[src/rtl/store_pkg.sv]
// Shared encodings and request validity check for the sub-word store sequencer.
package store_pkg;

  localparam logic [1:0] ST_SW  = 2'b00;
  localparam logic [1:0] ST_SH  = 2'b01;
  localparam logic [1:0] ST_SB  = 2'b10;
  localparam logic [1:0] ST_RSV = 2'b11;

  typedef enum logic [2:0] {
    S_IDLE  = 3'd0,
    S_READ  = 3'd1,
    S_MERGE = 3'd2,
    S_WRITE = 3'd3,
    S_ERR   = 3'd4
  } state_t;

  // True when the request must be rejected: misaligned SW/SH or reserved type.
  function automatic logic is_bad_req(input logic [1:0] st_type, input logic [1:0] addr_lo);
    logic bad;
    case (st_type)
      ST_SW:   bad = (addr_lo != 2'b00);
      ST_SH:   bad = addr_lo[0];
      ST_SB:   bad = 1'b0;
      default: bad = 1'b1;
    endcase
    return bad;
  endfunction

endpackage

[src/rtl/byte_lane_merge.sv]
// Combinational lane merge: drops a byte or halfword into the addressed lane of a word.
module byte_lane_merge
  import store_pkg::*;
(
  input  logic [31:0] old_word,
  input  logic [31:0] new_data,
  input  logic [1:0]  st_type,
  input  logic [1:0]  byte_sel,
  output logic [31:0] merged
);

  always_comb begin
    merged = old_word;
    if (st_type == ST_SB) begin
      case (byte_sel)
        2'd0:    merged[7:0]   = new_data[7:0];
        2'd1:    merged[15:8]  = new_data[7:0];
        2'd2:    merged[23:16] = new_data[7:0];
        default: merged[31:24] = new_data[7:0];
      endcase
    end else if (st_type == ST_SH) begin
      if (byte_sel[1]) merged[31:16] = new_data[15:0];
      else             merged[15:0]  = new_data[15:0];
    end else begin
      merged = new_data;
    end
  end

endmodule

[src/rtl/sub_word_store_ctrl.sv]
// Store sequencer for the data memory: SW writes directly, SH/SB read-modify-write.
//
// state   | meaning
// IDLE    | ready for a request; latch it on req_valid
// READ    | mem_re to the latched word address
// MERGE   | mem_rdata valid; capture merged word into wbuf
// WRITE   | mem_we with wbuf, done pulse
// ERR     | err pulse, memory untouched
module sub_word_store_ctrl
  import store_pkg::*;
#(
  parameter int AW    = 32,
  parameter int DM_AW = 10
) (
  input  logic             clk,
  input  logic             reset,
  input  logic             req_valid,
  output logic             req_ready,
  input  logic [1:0]       req_type,
  input  logic [AW-1:0]    req_addr,
  input  logic [31:0]      req_data,
  output logic             done,
  output logic             err,
  output logic [DM_AW-1:0] mem_addr,
  output logic             mem_re,
  input  logic [31:0]      mem_rdata,
  output logic             mem_we,
  output logic [31:0]      mem_wdata
);

  state_t            state, state_nxt;
  logic [1:0]        type_q;
  logic [DM_AW+1:0]  addr_q;
  logic [31:0]       data_q;
  logic [31:0]       wbuf;
  logic [31:0]       merged;
  logic              accept;
  logic              unused_addr_hi;

  assign accept         = (state == S_IDLE) && req_valid;
  assign unused_addr_hi = ^req_addr[AW-1:DM_AW+2];

  always_ff @(posedge clk or negedge reset) begin
    if (!reset) state <= S_IDLE;
    else        state <= state_nxt;
  end

  always_comb begin
    state_nxt = state;
    case (state)
      S_IDLE: begin
        if (req_valid) begin
          if (is_bad_req(req_type, req_addr[1:0])) state_nxt = S_ERR;
          else if (req_type == ST_SW)               state_nxt = S_WRITE;
          else                                      state_nxt = S_READ;
        end
      end
      S_READ:  state_nxt = S_MERGE;
      S_MERGE: state_nxt = S_WRITE;
      S_WRITE: state_nxt = S_IDLE;
      S_ERR:   state_nxt = S_IDLE;
      default: state_nxt = S_IDLE;
    endcase
  end

  always_comb begin
    req_ready = (state == S_IDLE);
    mem_re    = (state == S_READ);
    mem_we    = (state == S_WRITE);
    done      = (state == S_WRITE);
    err       = (state == S_ERR);
  end

  // wbuf takes SW data at accept; SH/SB overwrite it with the merged word.
  always_ff @(posedge clk or negedge reset) begin
    if (!reset) begin
      type_q <= ST_SW;
      addr_q <= '0;
      data_q <= '0;
      wbuf   <= '0;
    end else if (accept) begin
      type_q <= req_type;
      addr_q <= req_addr[DM_AW+1:0];
      data_q <= req_data;
      wbuf   <= req_data;
    end else if (state == S_MERGE) begin
      wbuf   <= merged;
    end
  end

  byte_lane_merge u_merge (
    .old_word (mem_rdata),
    .new_data (data_q),
    .st_type  (type_q),
    .byte_sel (addr_q[1:0]),
    .merged   (merged)
  );

  assign mem_addr  = addr_q[DM_AW+1:2];
  assign mem_wdata = wbuf;

endmodule
[config.mk]
export PLATFORM = ihp-sg13g2
export DESIGN_NAME = sub_word_store_ctrl
export DESIGN_NICKNAME = d
export VERILOG_FILES = /design/src/rtl/store_pkg.sv /design/src/rtl/byte_lane_merge.sv /design/src/rtl/sub_word_store_ctrl.sv
export SDC_FILE = /design/constraint.sdc
export NUM_CORES = 1
export LEC_CHECK = 0
export BUFFER_PORTS_ARGS = -buffer_cell sg13g2_buf_2
export CORE_UTILIZATION = 35
export CTS_BUF_LIST = sg13g2_buf_16
export DETAILED_ROUTE_END_ITERATION = 8
export GPL_ROUTABILITY_DRIVEN = 0
export SLEW_MARGIN = 15
export SYNTH_ARGS = -nofsm -noshare
export SYNTH_HDL_FRONTEND = slang
export SYNTH_SLANG_ARGS = --single-unit
[constraint.sdc]
create_clock -name clk -period 2.6 [get_ports clk]
set_clock_uncertainty 0.1 [all_clocks]
set_input_delay 0.52 -clock clk [delete_from_list [all_inputs] [get_ports clk]]
set_output_delay 0.52 -clock clk [all_outputs]
set_load 0.005 [all_outputs]
==> results of run 1 <==
layer usage:
metal   track usage  vias to the layer above  wire length [µm]
Metal2        0.196                     1976             11500
Metal4     0.000959                        0               609
Metal5            0                        -                 0
Metal1            -                     2177                 -
Metal3        0.130                      107              9880
final cells by class:
class                   count  area (µm²)
multi-input cells         375        4090
repair buffers            180        1540
clock inverters            15        81.6
clock buffers              17         771
flip-flops and latches     81        3970
inverters                  11        65.3
fillers                  1521       13900
registers in the layout, indices dropped and copies added (netlist names):
| name | count |
|---|---|
| type_q | 2 |
| state | 3 |
| mem_wdata | 32 |
| addr_q | 12 |
| data_q | 32 |
worst paths after layout:
check,slack [ns],from,endpoint,cells after the start
max,0.55,state[1]$_DFFE_PN0P_,done,5
min,0.18,mem_wdata[18]$_DFFE_PN0P_,mem_wdata[18]$_DFFE_PN0P_,2
max reg2reg,0.85,addr_q[1]$_DFFE_PN0P_,mem_wdata[18]$_DFFE_PN0P_,8
min reg2reg,0.18,mem_wdata[18]$_DFFE_PN0P_,mem_wdata[18]$_DFFE_PN0P_,2
max in group asynchronous,1.36,reset,addr_q[3]$_DFFE_PN0P_,4
min in group asynchronous,0.46,reset,state[0]$_DFFE_PN0P_,1
worst reg2reg max path, delay by kind of cell (launching register included):
kind | cells | stage delay, ns
flip-flops | 1 | 0.21
AO/OA/AOI/OAI | 1 | 0.06
AND/OR/NAND/NOR | 4 | 0.66
buffers and inverters | 3 | 0.61
report_power, final:
part	switching, W	total (W)	internal, W
Clock	0.000427	0.00139	0.000960
Sequential	0.000369	0.00295	0.00258
Combinational	0.00121	0.00235	0.00114
cell usage after synthesis:
library cell / number
buf_8: 9
nor2_1: 57
nand2b_1: 18
nor3_1: 16
or2_1: 22
buf_16: 1
mux2_1: 69
nand2b_2: 1
nor2_2: 3
o21ai_1: 74
nor3_2: 5
buf_2: 17
nand3b_1: 2
inv_1: 10
dfrbpq_1: 81
inv_4: 1
a21oi_1: 27
and2_1: 4
a21o_1: 3
buf_4: 4
nor2b_1: 20
nand2_1: 21
nand2_2: 2
nor4_1: 9
buf_1: 20
a221oi_1: 22
cells in the final DEF (no fill, tap or decap):
cell type  instances
buf_1             51
nand2b_1          18
buf_2            129
nor2_1            57
a21oi_1           27
nand2b_2           1
nor2_2             3
inv_4              1
dfrbpq_1          81
a21o_1             3
or2_1             22
inv_1             25
nand3b_1           2
nor4_1             9
nor3_2             5
nand2_2            2
nor3_1            16
buf_16            17
a221oi_1          22
nor2b_1           20
nand2_1           21
mux2_1            69
and2_1             4
o21ai_1           74
metrics by stage:
step           cell area (µm²)  worst slack (ns)  cells  utilization  hold slack [ns]
2_1_floorplan             8740              1.18    518            -            0.170
3_3_place_gp              9670             0.641    647        0.396            0.177
3_5_place_dp              9670             0.613    647        0.396            0.179
4_1_cts                  10500             0.533    679        0.431            0.184
5_1_grt                  10500             0.398    679        0.431            0.205
6_report                 10500             0.546    679        0.431            0.184
cell families after synthesis:
kind of cell / synth area share
multiplexers: 0.143
AO/OA/AOI/OAI: 0.146
AND/OR/NAND/NOR: 0.179
flip-flops: 0.454
buffers and inverters: 0.0778
==> run metrics, run 1 <==
Setup violations, final 0; 1st-pass router iterations 4; DIE AREA 0.0373 mm²; first-pass GRT wire length 33,100 µm; CP Launch Type flop; Worst Setup Path Type flop to primary output; final period utilization 0.790; Critical Path End Type primary output; Vias/cell 6.27; PortBufs 127; Final #Nets 767; CTS Buf Count 17; Top Ports 148; cell mode on critical path buf_1; DP Wirelength 17,200 µm; Arr. time, crit path 1.43 ns; status finished, violations left; Tot Pwr 0.00669 W; Final ANT Viol Nets 0; Post-CTS Setup Bufs 0; largest net degree at the start of global routing 17; gr ovfl total 0; Synth Warn # 1; clock net sink count 81; post-synthesis cell type count 26; CP bufs+invs 4; RSZ-0062 raised after global routing false; Synth area leader dfrbpq_1; floorplan row count 41; share of post-route cells with drive strength above 1 0.233; initial antenna violation count 0; final WL 22,000 µm; die width 193 µm; slew margin rel. 0.754; initial drt markers 227; Cell Pwr Density 636 mW/mm²; setup tns final 0 ns; final slew viol count 0; Worst Hold Class flop to flop; LEAKAGE 929 nW; Die Height 193 µm; CP max-delay cell dfrbpq_1; worst vdd ir 8540 µV; Yosys top cell area share 0.454; CP peak stage delay 0.25 ns; H-Tree Depth 4; max-fanout violation count 1; gr usage total 0.0801; Syn Std Cell Area 0.00874 mm²; Net Count, Synth 619; syn_area_per_cell 16.9 µm²; total number of vias 4,260; # Taps 0; CP delay by family, top buffers and inverters; worst slew pin tran 0.616 ns; Initial Utilization 0.358; WL/cell 32.4 µm; post-CTS sizing 0; failing checks max-fanout violations; Hold Buf Count CTS 0; critical-path maximum fanout 8; critical path cell sequence buf_1, buf_1, inv_1, nor3_1, buf_2; Area Overhead vs Synth 20.3%; final worst path period need 2.05 ns; vias in the first global route 4,537; CTS tree built; Max Clk Rate 487 MHz; Clock Latency Late Sink 0.21 ns; register area share after synthesis 0.454; top cells by area, synth dfrbpq_1, mux2_1, o21ai_1, nor2_1, a221oi_1; CTS Buffer Depth 2; maxcap violations 0; CTS Root Cell buf_16; synthesized netlist cell count 518; count of state elements after synthesis 81; diodes inserted 0; core area 0.0244 mm²; Final Hold Viols 0; critical path required time 1.98 ns; DRC viols 0; clock-pin slew on the worst setup and hold paths 0.02 ns
No activity file was read; power rests on OpenSTA's default activity.
==> inputs of run 2 (changes only) <==
ABC_AREA = 1   (was not set)
clock period = 2.14 ns   (was 2.6 ns; I/O delays follow)
==> run 2 against run 1 <==
  * Highest routed layer unchanged
  * Sequential share of layout area barely moved
  * Die area shrank 1.8%
  * Non-clock buffer count increased by 9
  * Critical path depth up 4
  * Largest cell class is now flip-flops and latches
  * Critical path type is now flop to flop
  * The run still ends with max-fanout violations unresolved
  * Synthesized cell count grew 16%
  * Worst setup slack better by 0.16 ns
==> run metrics, run 2 <==
status finished, violations left; failing checks max-fanout violations; largest net degree at the start of global routing 17 (unchanged); Final Hold Viols 0 (unchanged); clock-pin slew on the worst setup and hold paths 0.02 ns (about the same); Yosys top cell area share 0.464 (+0.0102); Initial Utilization 0.362 (+0.00419); Max Clk Rate 698 MHz; post-synthesis cell type count 26 (unchanged); initial drt markers 233 (+2.6%); CTS Buf Count 17 (unchanged); synthesized netlist cell count 600 (+16%); Metal3 wire length 9160 µm (-7.2%); Final #Nets 868 (+13%); Net Count, Synth 701 (+13%); PortBufs 127 (unchanged); initial antenna violation count 0 (unchanged); Cell Pwr Density 736 mW/mm² (+16%); Arr. time, crit path 1.42 ns (about the same); syn_area_per_cell 14.2 µm² (-16%); Syn Std Cell Area 0.00855 mm² (-2.2%); critical-path maximum fanout 8 (unchanged); 1st-pass router iterations 4 (unchanged); Worst Setup Path Type flop to flop; diodes inserted 0 (unchanged); floorplan row count 40 (-2.4%); DP Wirelength 15,800 µm (-8.2%); die width 191 µm (-0.91%); Vias/cell 5.56 (-11%); worst hold stages 2 (unchanged); worst vdd ir 12,100 µV (+42%); worst setup margin 0.707 ns (+0.161 ns); Die Height 191 µm (-0.91%); dominant cell by count in the synthesized netlist nand2_1; vias in the first global route 4,554 (+0.37%); gr ovfl total 0 (unchanged); Final Core Density 0.445 (+0.0143); gr usage total 0.0722 (-0.00796); DP Worst Slack 0.560 ns (-0.0531 ns); r2r setup slk 0.71 ns (-0.14 ns); first-pass GRT wire length 29,800 µm (-10%); Worst Hold Class flop to flop; Tot Pwr 0.00773 W (+16%); core area 0.0236 mm² (-3.3%); share of post-route cells with drive strength above 1 0.221 (-0.0122); Synth Warn # 1 (unchanged); top post-synthesis cells by count nand2_1, a21oi_1, dfrbpq_1; CTS tree built; maxcap violations 0 (unchanged); Setup violations, final 0 (unchanged); # Taps 0 (unchanged); top cells by area, synth dfrbpq_1, a21oi_1, nand2_1, o21ai_1, inv_1; Metal2 layer wirelength in the final routing 9900 µm (-14%); final slew viol count 0 (unchanged); CP Launch Type flop; WL/cell 25.1 µm (-22%); LEAKAGE 876 nW (-5.6%); Critical Path End Type flop; worst slew pin tran 0.234 ns (-0.382 ns); max-fanout violation count 1 (unchanged); clock net sink count 81 (unchanged); hold path start data_q[19]$_DFFE_PN0P_; commonest non-fill, non-tap cell in the layout buf_2; final period utilization 0.670; Synth area leader dfrbpq_1; H-Tree Depth 4 (unchanged); slew margin rel. 0.907 (+0.152); final WL 19,600 µm (-11%); Top FF cell, synth dfrbpq_1; most frequent cells in the layout buf_2, nand2_1, a21oi_1; Clock Latency Late Sink 0.21 ns (about the same); DRC viols 0 (unchanged); Worst Hold Path EP data_q[19]$_DFFE_PN0P_; FF-to-FF Start addr_q[1]$_DFFE_PN0P_; critical path required time 2.13 ns (+0.15 ns); Hold Buf Count CTS 0 (unchanged); final worst path period need 1.43 ns; Reg2Reg Depth 9 (+1); CTS Root Cell buf_16; setup tns final 0 ns (unchanged); total number of vias 4,338 (+1.8%); Post-CTS Setup Bufs 0 (unchanged); Final ANT Viol Nets 0 (unchanged); count of state elements after synthesis 81 (unchanged); Top Ports 148 (unchanged); CTS Buffer Depth 2 (unchanged); Area Overhead vs Synth 22.9%; register area share after synthesis 0.464 (+0.0102); post-CTS sizing 0 (unchanged); DIE AREA 0.0366 mm² (-1.8%); RSZ-0062 raised after global routing false; Metal4 Wirelength 542 µm (-11%); Worst R2R End mem_wdata[20]$_DFFE_PN0P_
## run 2: per-layer routing
layer | part of all wire | track usage
Metal3 | 0.47 | 0.124
Metal2 | 0.50 | 0.169
Metal5 | 0 | 0
Metal4 | 0.028 | 0.000608
## run 2: how the worst max path moves through the flow
stage | cells past startpoint | start | end
after floorplan | 6 | req_valid | mem_wdata[22]$_DFFE_PN0P_
after global placement | 7 | req_valid | mem_wdata[4]$_DFFE_PN0P_
after detailed placement | 6 | req_valid | addr_q[9]$_DFFE_PN0P_
after CTS | 9 | addr_q[1]$_DFFE_PN0P_ | mem_wdata[20]$_DFFE_PN0P_
after global routing | 9 | addr_q[1]$_DFFE_PN0P_ | mem_wdata[20]$_DFFE_PN0P_
final | 9 | addr_q[1]$_DFFE_PN0P_ | mem_wdata[20]$_DFFE_PN0P_
## run 2: final cells by class
| type | count | area, µm² |
|---|---|---|
| clock buffer | 17 | 771 |
| clock inverter | 15 | 81.6 |
| fill | 1475 | 13100 |
| inverter | 76 | 435 |
| multi-input combinational | 402 | 3620 |
| sequential | 81 | 3970 |
| timing repair buffer | 189 | 1630 |
## run 2: cell families (layout without fill, tap and decap cells)
logic type      after synthesis  count (layout)  synth area share
flops                        81              81             0.464
compound gates              146             146             0.158
mux                          11              11            0.0234
buf+inv                     117             297             0.113
simple gates                245             245             0.241
## run 2: report_power, final
group          switching, W  internal, W  total, W
registers          0.000262      0.00309   0.00335
logic               0.00155      0.00115   0.00270
clock network      0.000515      0.00117   0.00168
total               0.00232      0.00541   0.00773
## run 2: critical path, cell delays in order (launching register included)
cell and delay, ns:
dfrbpq_1 0.20, buf_1 0.21, buf_1 0.19, buf_1 0.14, nand2_1 0.12, a21oi_1 0.10
nor2_1 0.05, o21ai_1 0.04, nand2_1 0.08, a21oi_1 0.07
## run 2: through the flow
stage	hold WS, ns	cells	cell area [µm²]
6_report	0.200	780	10500
5_1_grt	0.212	780	10500
4_1_cts	0.202	780	10500
3_5_place_dp	0.195	748	9650
3_3_place_gp	0.194	748	9650
2_1_floorplan	0.179	600	8550
==> inputs of run 3 (changes only) <==
clock period = 1.15 ns   (was 2.14 ns; I/O delays follow)
==> run 3 against run 2 <==
  * The run still ends with max-fanout violations unresolved
  * Utilization grew 3.4 points
  * Fmax up 29%
  * Critical path depth is 1 lower
  * Sequential share of layout area decreased by 2.6 points
  * Combinational power rose by 130%
  * Die area unchanged
  * Wire length is 3.7% higher
  * Final cell count increased by 4.1%
  * First-iteration DRC count fell by 4.7%
  * Largest cell class unchanged
==> run metrics, run 3 (synthesis gave the netlist of run 2 again) <==
floorplan row count 40 (unchanged); setup tns final 0 ns (unchanged); critical path required time 1.14 ns (-0.99 ns); diodes inserted 0 (unchanged); r2r setup slk 0.04 ns (-0.67 ns); total internal power 0.0109 W (+100%); Final Hold Viols 0 (unchanged); Critical Path End Type flop; Worst Hold Class primary input to flop; Vias/cell 5.50 (-1.2%); critical path cell sequence nor2_2, nand2_2, nor2b_2, buf_8, buf_8, buf_2, a21oi_1, a21oi_1; Initial Utilization 0.362 (unchanged); worst setup margin 0.0405 ns (-0.667 ns); maxcap violations 0 (unchanged); CP peak stage delay 0.18 ns (-0.03 ns); clock net sink count 81 (unchanged); PortBufs 127 (unchanged); worst hold stages 3 (+1); CTS Buffer Depth 2 (unchanged); DP Worst Slack 0.00214 ns (-0.558 ns); vias in the first global route 4,641 (+1.9%); LEAKAGE 842 nW (-4.0%); DRC viols 0 (unchanged); FF-to-FF Start state[2]$_DFFE_PN0P_; placed cell count 772 (+3.2%); status finished, violations left; core area 0.0236 mm² (unchanged); Worst Setup Path Type flop to flop; worst vdd ir 86,600 µV (+610%); total number of vias 4,464 (+2.9%); switching part of the total 0.297 (-0.00359); final slew viol count 0 (unchanged); # Taps 0 (unchanged); CTS Buf Count 17 (unchanged); hold path start req_data[18]; initial drt markers 222 (-4.7%); share of post-route cells with drive strength above 1 0.292 (+0.0714); final period utilization 0.965 (+0.295); critical-path maximum fanout 8 (unchanged); Comb power frac 0.393 (+0.044); Top Ports 148 (unchanged); DP Wirelength 16,100 µm (+2.1%); non-filler cells, final 812 (+4.1%); RSZ-0062 raised after global routing true; largest net degree at the start of global routing 17 (unchanged); CP max-delay cell dfrbpq_2; H-Tree Depth 4 (unchanged); Seq pwr share 0.404 (-0.029); most frequent cells in the layout buf_2, nand2_1, inv_1, a21oi_1, dfrbpq_1; final WL 20,300 µm (+3.7%); Worst Hold Path EP data_q[18]$_DFFE_PN0P_; Arr. time, crit path 1.10 ns (-0.32 ns); Cell Pwr Density 1370 mW/mm² (+86%); DIE AREA 0.0366 mm² (unchanged); first-pass GRT wire length 30,600 µm (+2.7%); CTS tree built; commonest non-fill, non-tap cell in the layout buf_2; Final #Nets 900 (+3.7%); initial antenna violation count 0 (unchanged); worst slew pin tran 0.222 ns (-0.0119 ns); Worst R2R End mem_wdata[21]$_DFFE_PN0P_; gr ovfl total 0 (unchanged); Final ANT Viol Nets 0 (unchanged); Setup violations, final 0 (unchanged); CTS Root Cell buf_16; final worst path period need 1.11 ns (-0.323 ns); failing checks max-fanout violations; clock-pin slew on the worst setup and hold paths 0.02 ns (about the same); Area Overhead vs Synth 32.3%; Reg2Reg Depth 8 (-1); Clk network pwr share 0.203 (-0.015); WL/cell 25.0 µm (-0.41%); Clock Latency Late Sink 0.22 ns (about the same); slew margin rel. 0.911 (+0.00473); Max Clk Rate 901 MHz (+29%); CP Launch Type flop; Die Height 191 µm (unchanged); 1st-pass router iterations 4 (unchanged); Switching Power 0.00459 W (+98%); gr usage total 0.0750 (+0.00281); worst setup path start state[2]$_DFFE_PN0P_; die width 191 µm (unchanged); max-fanout violation count 1 (unchanged)
==> run 3: cell types whose count changed in the layout (fill, tap and decap cells not counted), sizes merged <==
cell  before  now
buf      206  238
==> run 3: worst max-delay path by stage <==
stage / slack (ns) / end
4_1_cts: 0.0005 / mem_wdata[21]$_DFFE_PN0P_
6_report: 0.04 / mem_wdata[21]$_DFFE_PN0P_
5_1_grt: -0.04 / mem_wdata[1]$_DFFE_PN0P_
2_1_floorplan: 0.15 / mem_wdata[23]$_DFFE_PN0P_
3_3_place_gp: 0.009 / mem_wdata[16]$_DFFE_PN0P_
3_5_place_dp: 0.002 / mem_wdata[19]$_DFFE_PN0P_
==> run 3: what timing repair did <==
| item | in CTS | in global routing |
|---|---|---|
| hold endpoints to repair | 0 | 0 |
| pin swaps | 0 | 15 |
| gates cloned | 0 | 0 |
| setup buffers | 0 | 8 |
| hold buffers | 0 | 0 |
| endpoints found under the setup margin | 6 | 39 |
| resized for setup | 3 | 39 |
==> run 3: layout make-up <==
class / count / area, µm²
clock buffers: 17 / 771
multi-input cells: 402 / 3680
clock inverters: 15 / 81.6
flip-flops and latches: 81 / 3980
fillers: 1446 / 12300
repair buffers: 221 / 2360
inverters: 76 / 439
==> run 3: power groups by stage <==
| stage | Sequential [W] | Combinational [W] | Clock, W |
|---|---|---|---|
| 2_1_floorplan | 0.00612 | 0.00365 | 0 |
| 5_1_grt | 0.00637 | 0.00678 | 0.00330 |
| 3_3_place_gp | 0.00625 | 0.00573 | 0 |
| 6_report | 0.00626 | 0.00608 | 0.00314 |
| 4_1_cts | 0.00626 | 0.00581 | 0.00318 |
| 3_5_place_dp | 0.00627 | 0.00575 | 0 |
==> run 3: metal layers <==
metal   vias to the layer above  GRT usage  wire, µm
Metal2                     1959      0.178     10500
Metal1                     2427          -         -
Metal3                       78      0.125      9380
Metal4                        0    0.00267       387
Metal5                        -          0         0
==> run 3: through the flow <==
step	utilization	power, W	area [µm²]	hold WS (ns)
CTS	0.470	0.0153	11100	0.0620
floorplan	-	0.00977	8550	0.179
detailed placement	0.434	0.0120	10200	0.195
finish	0.479	0.0155	11300	0.0881
global placement	0.434	0.0120	10200	0.193
global route	0.479	0.0165	11300	0.0474
==> run 3: critical path: cells and delay by family, from the launching register on <==
| family | cells | cell delay, ns |
|---|---|---|
| flops | 1 | 0.18 |
| buf+inv | 3 | 0.29 |
| compound gates | 2 | 0.15 |
| simple gates | 3 | 0.27 |
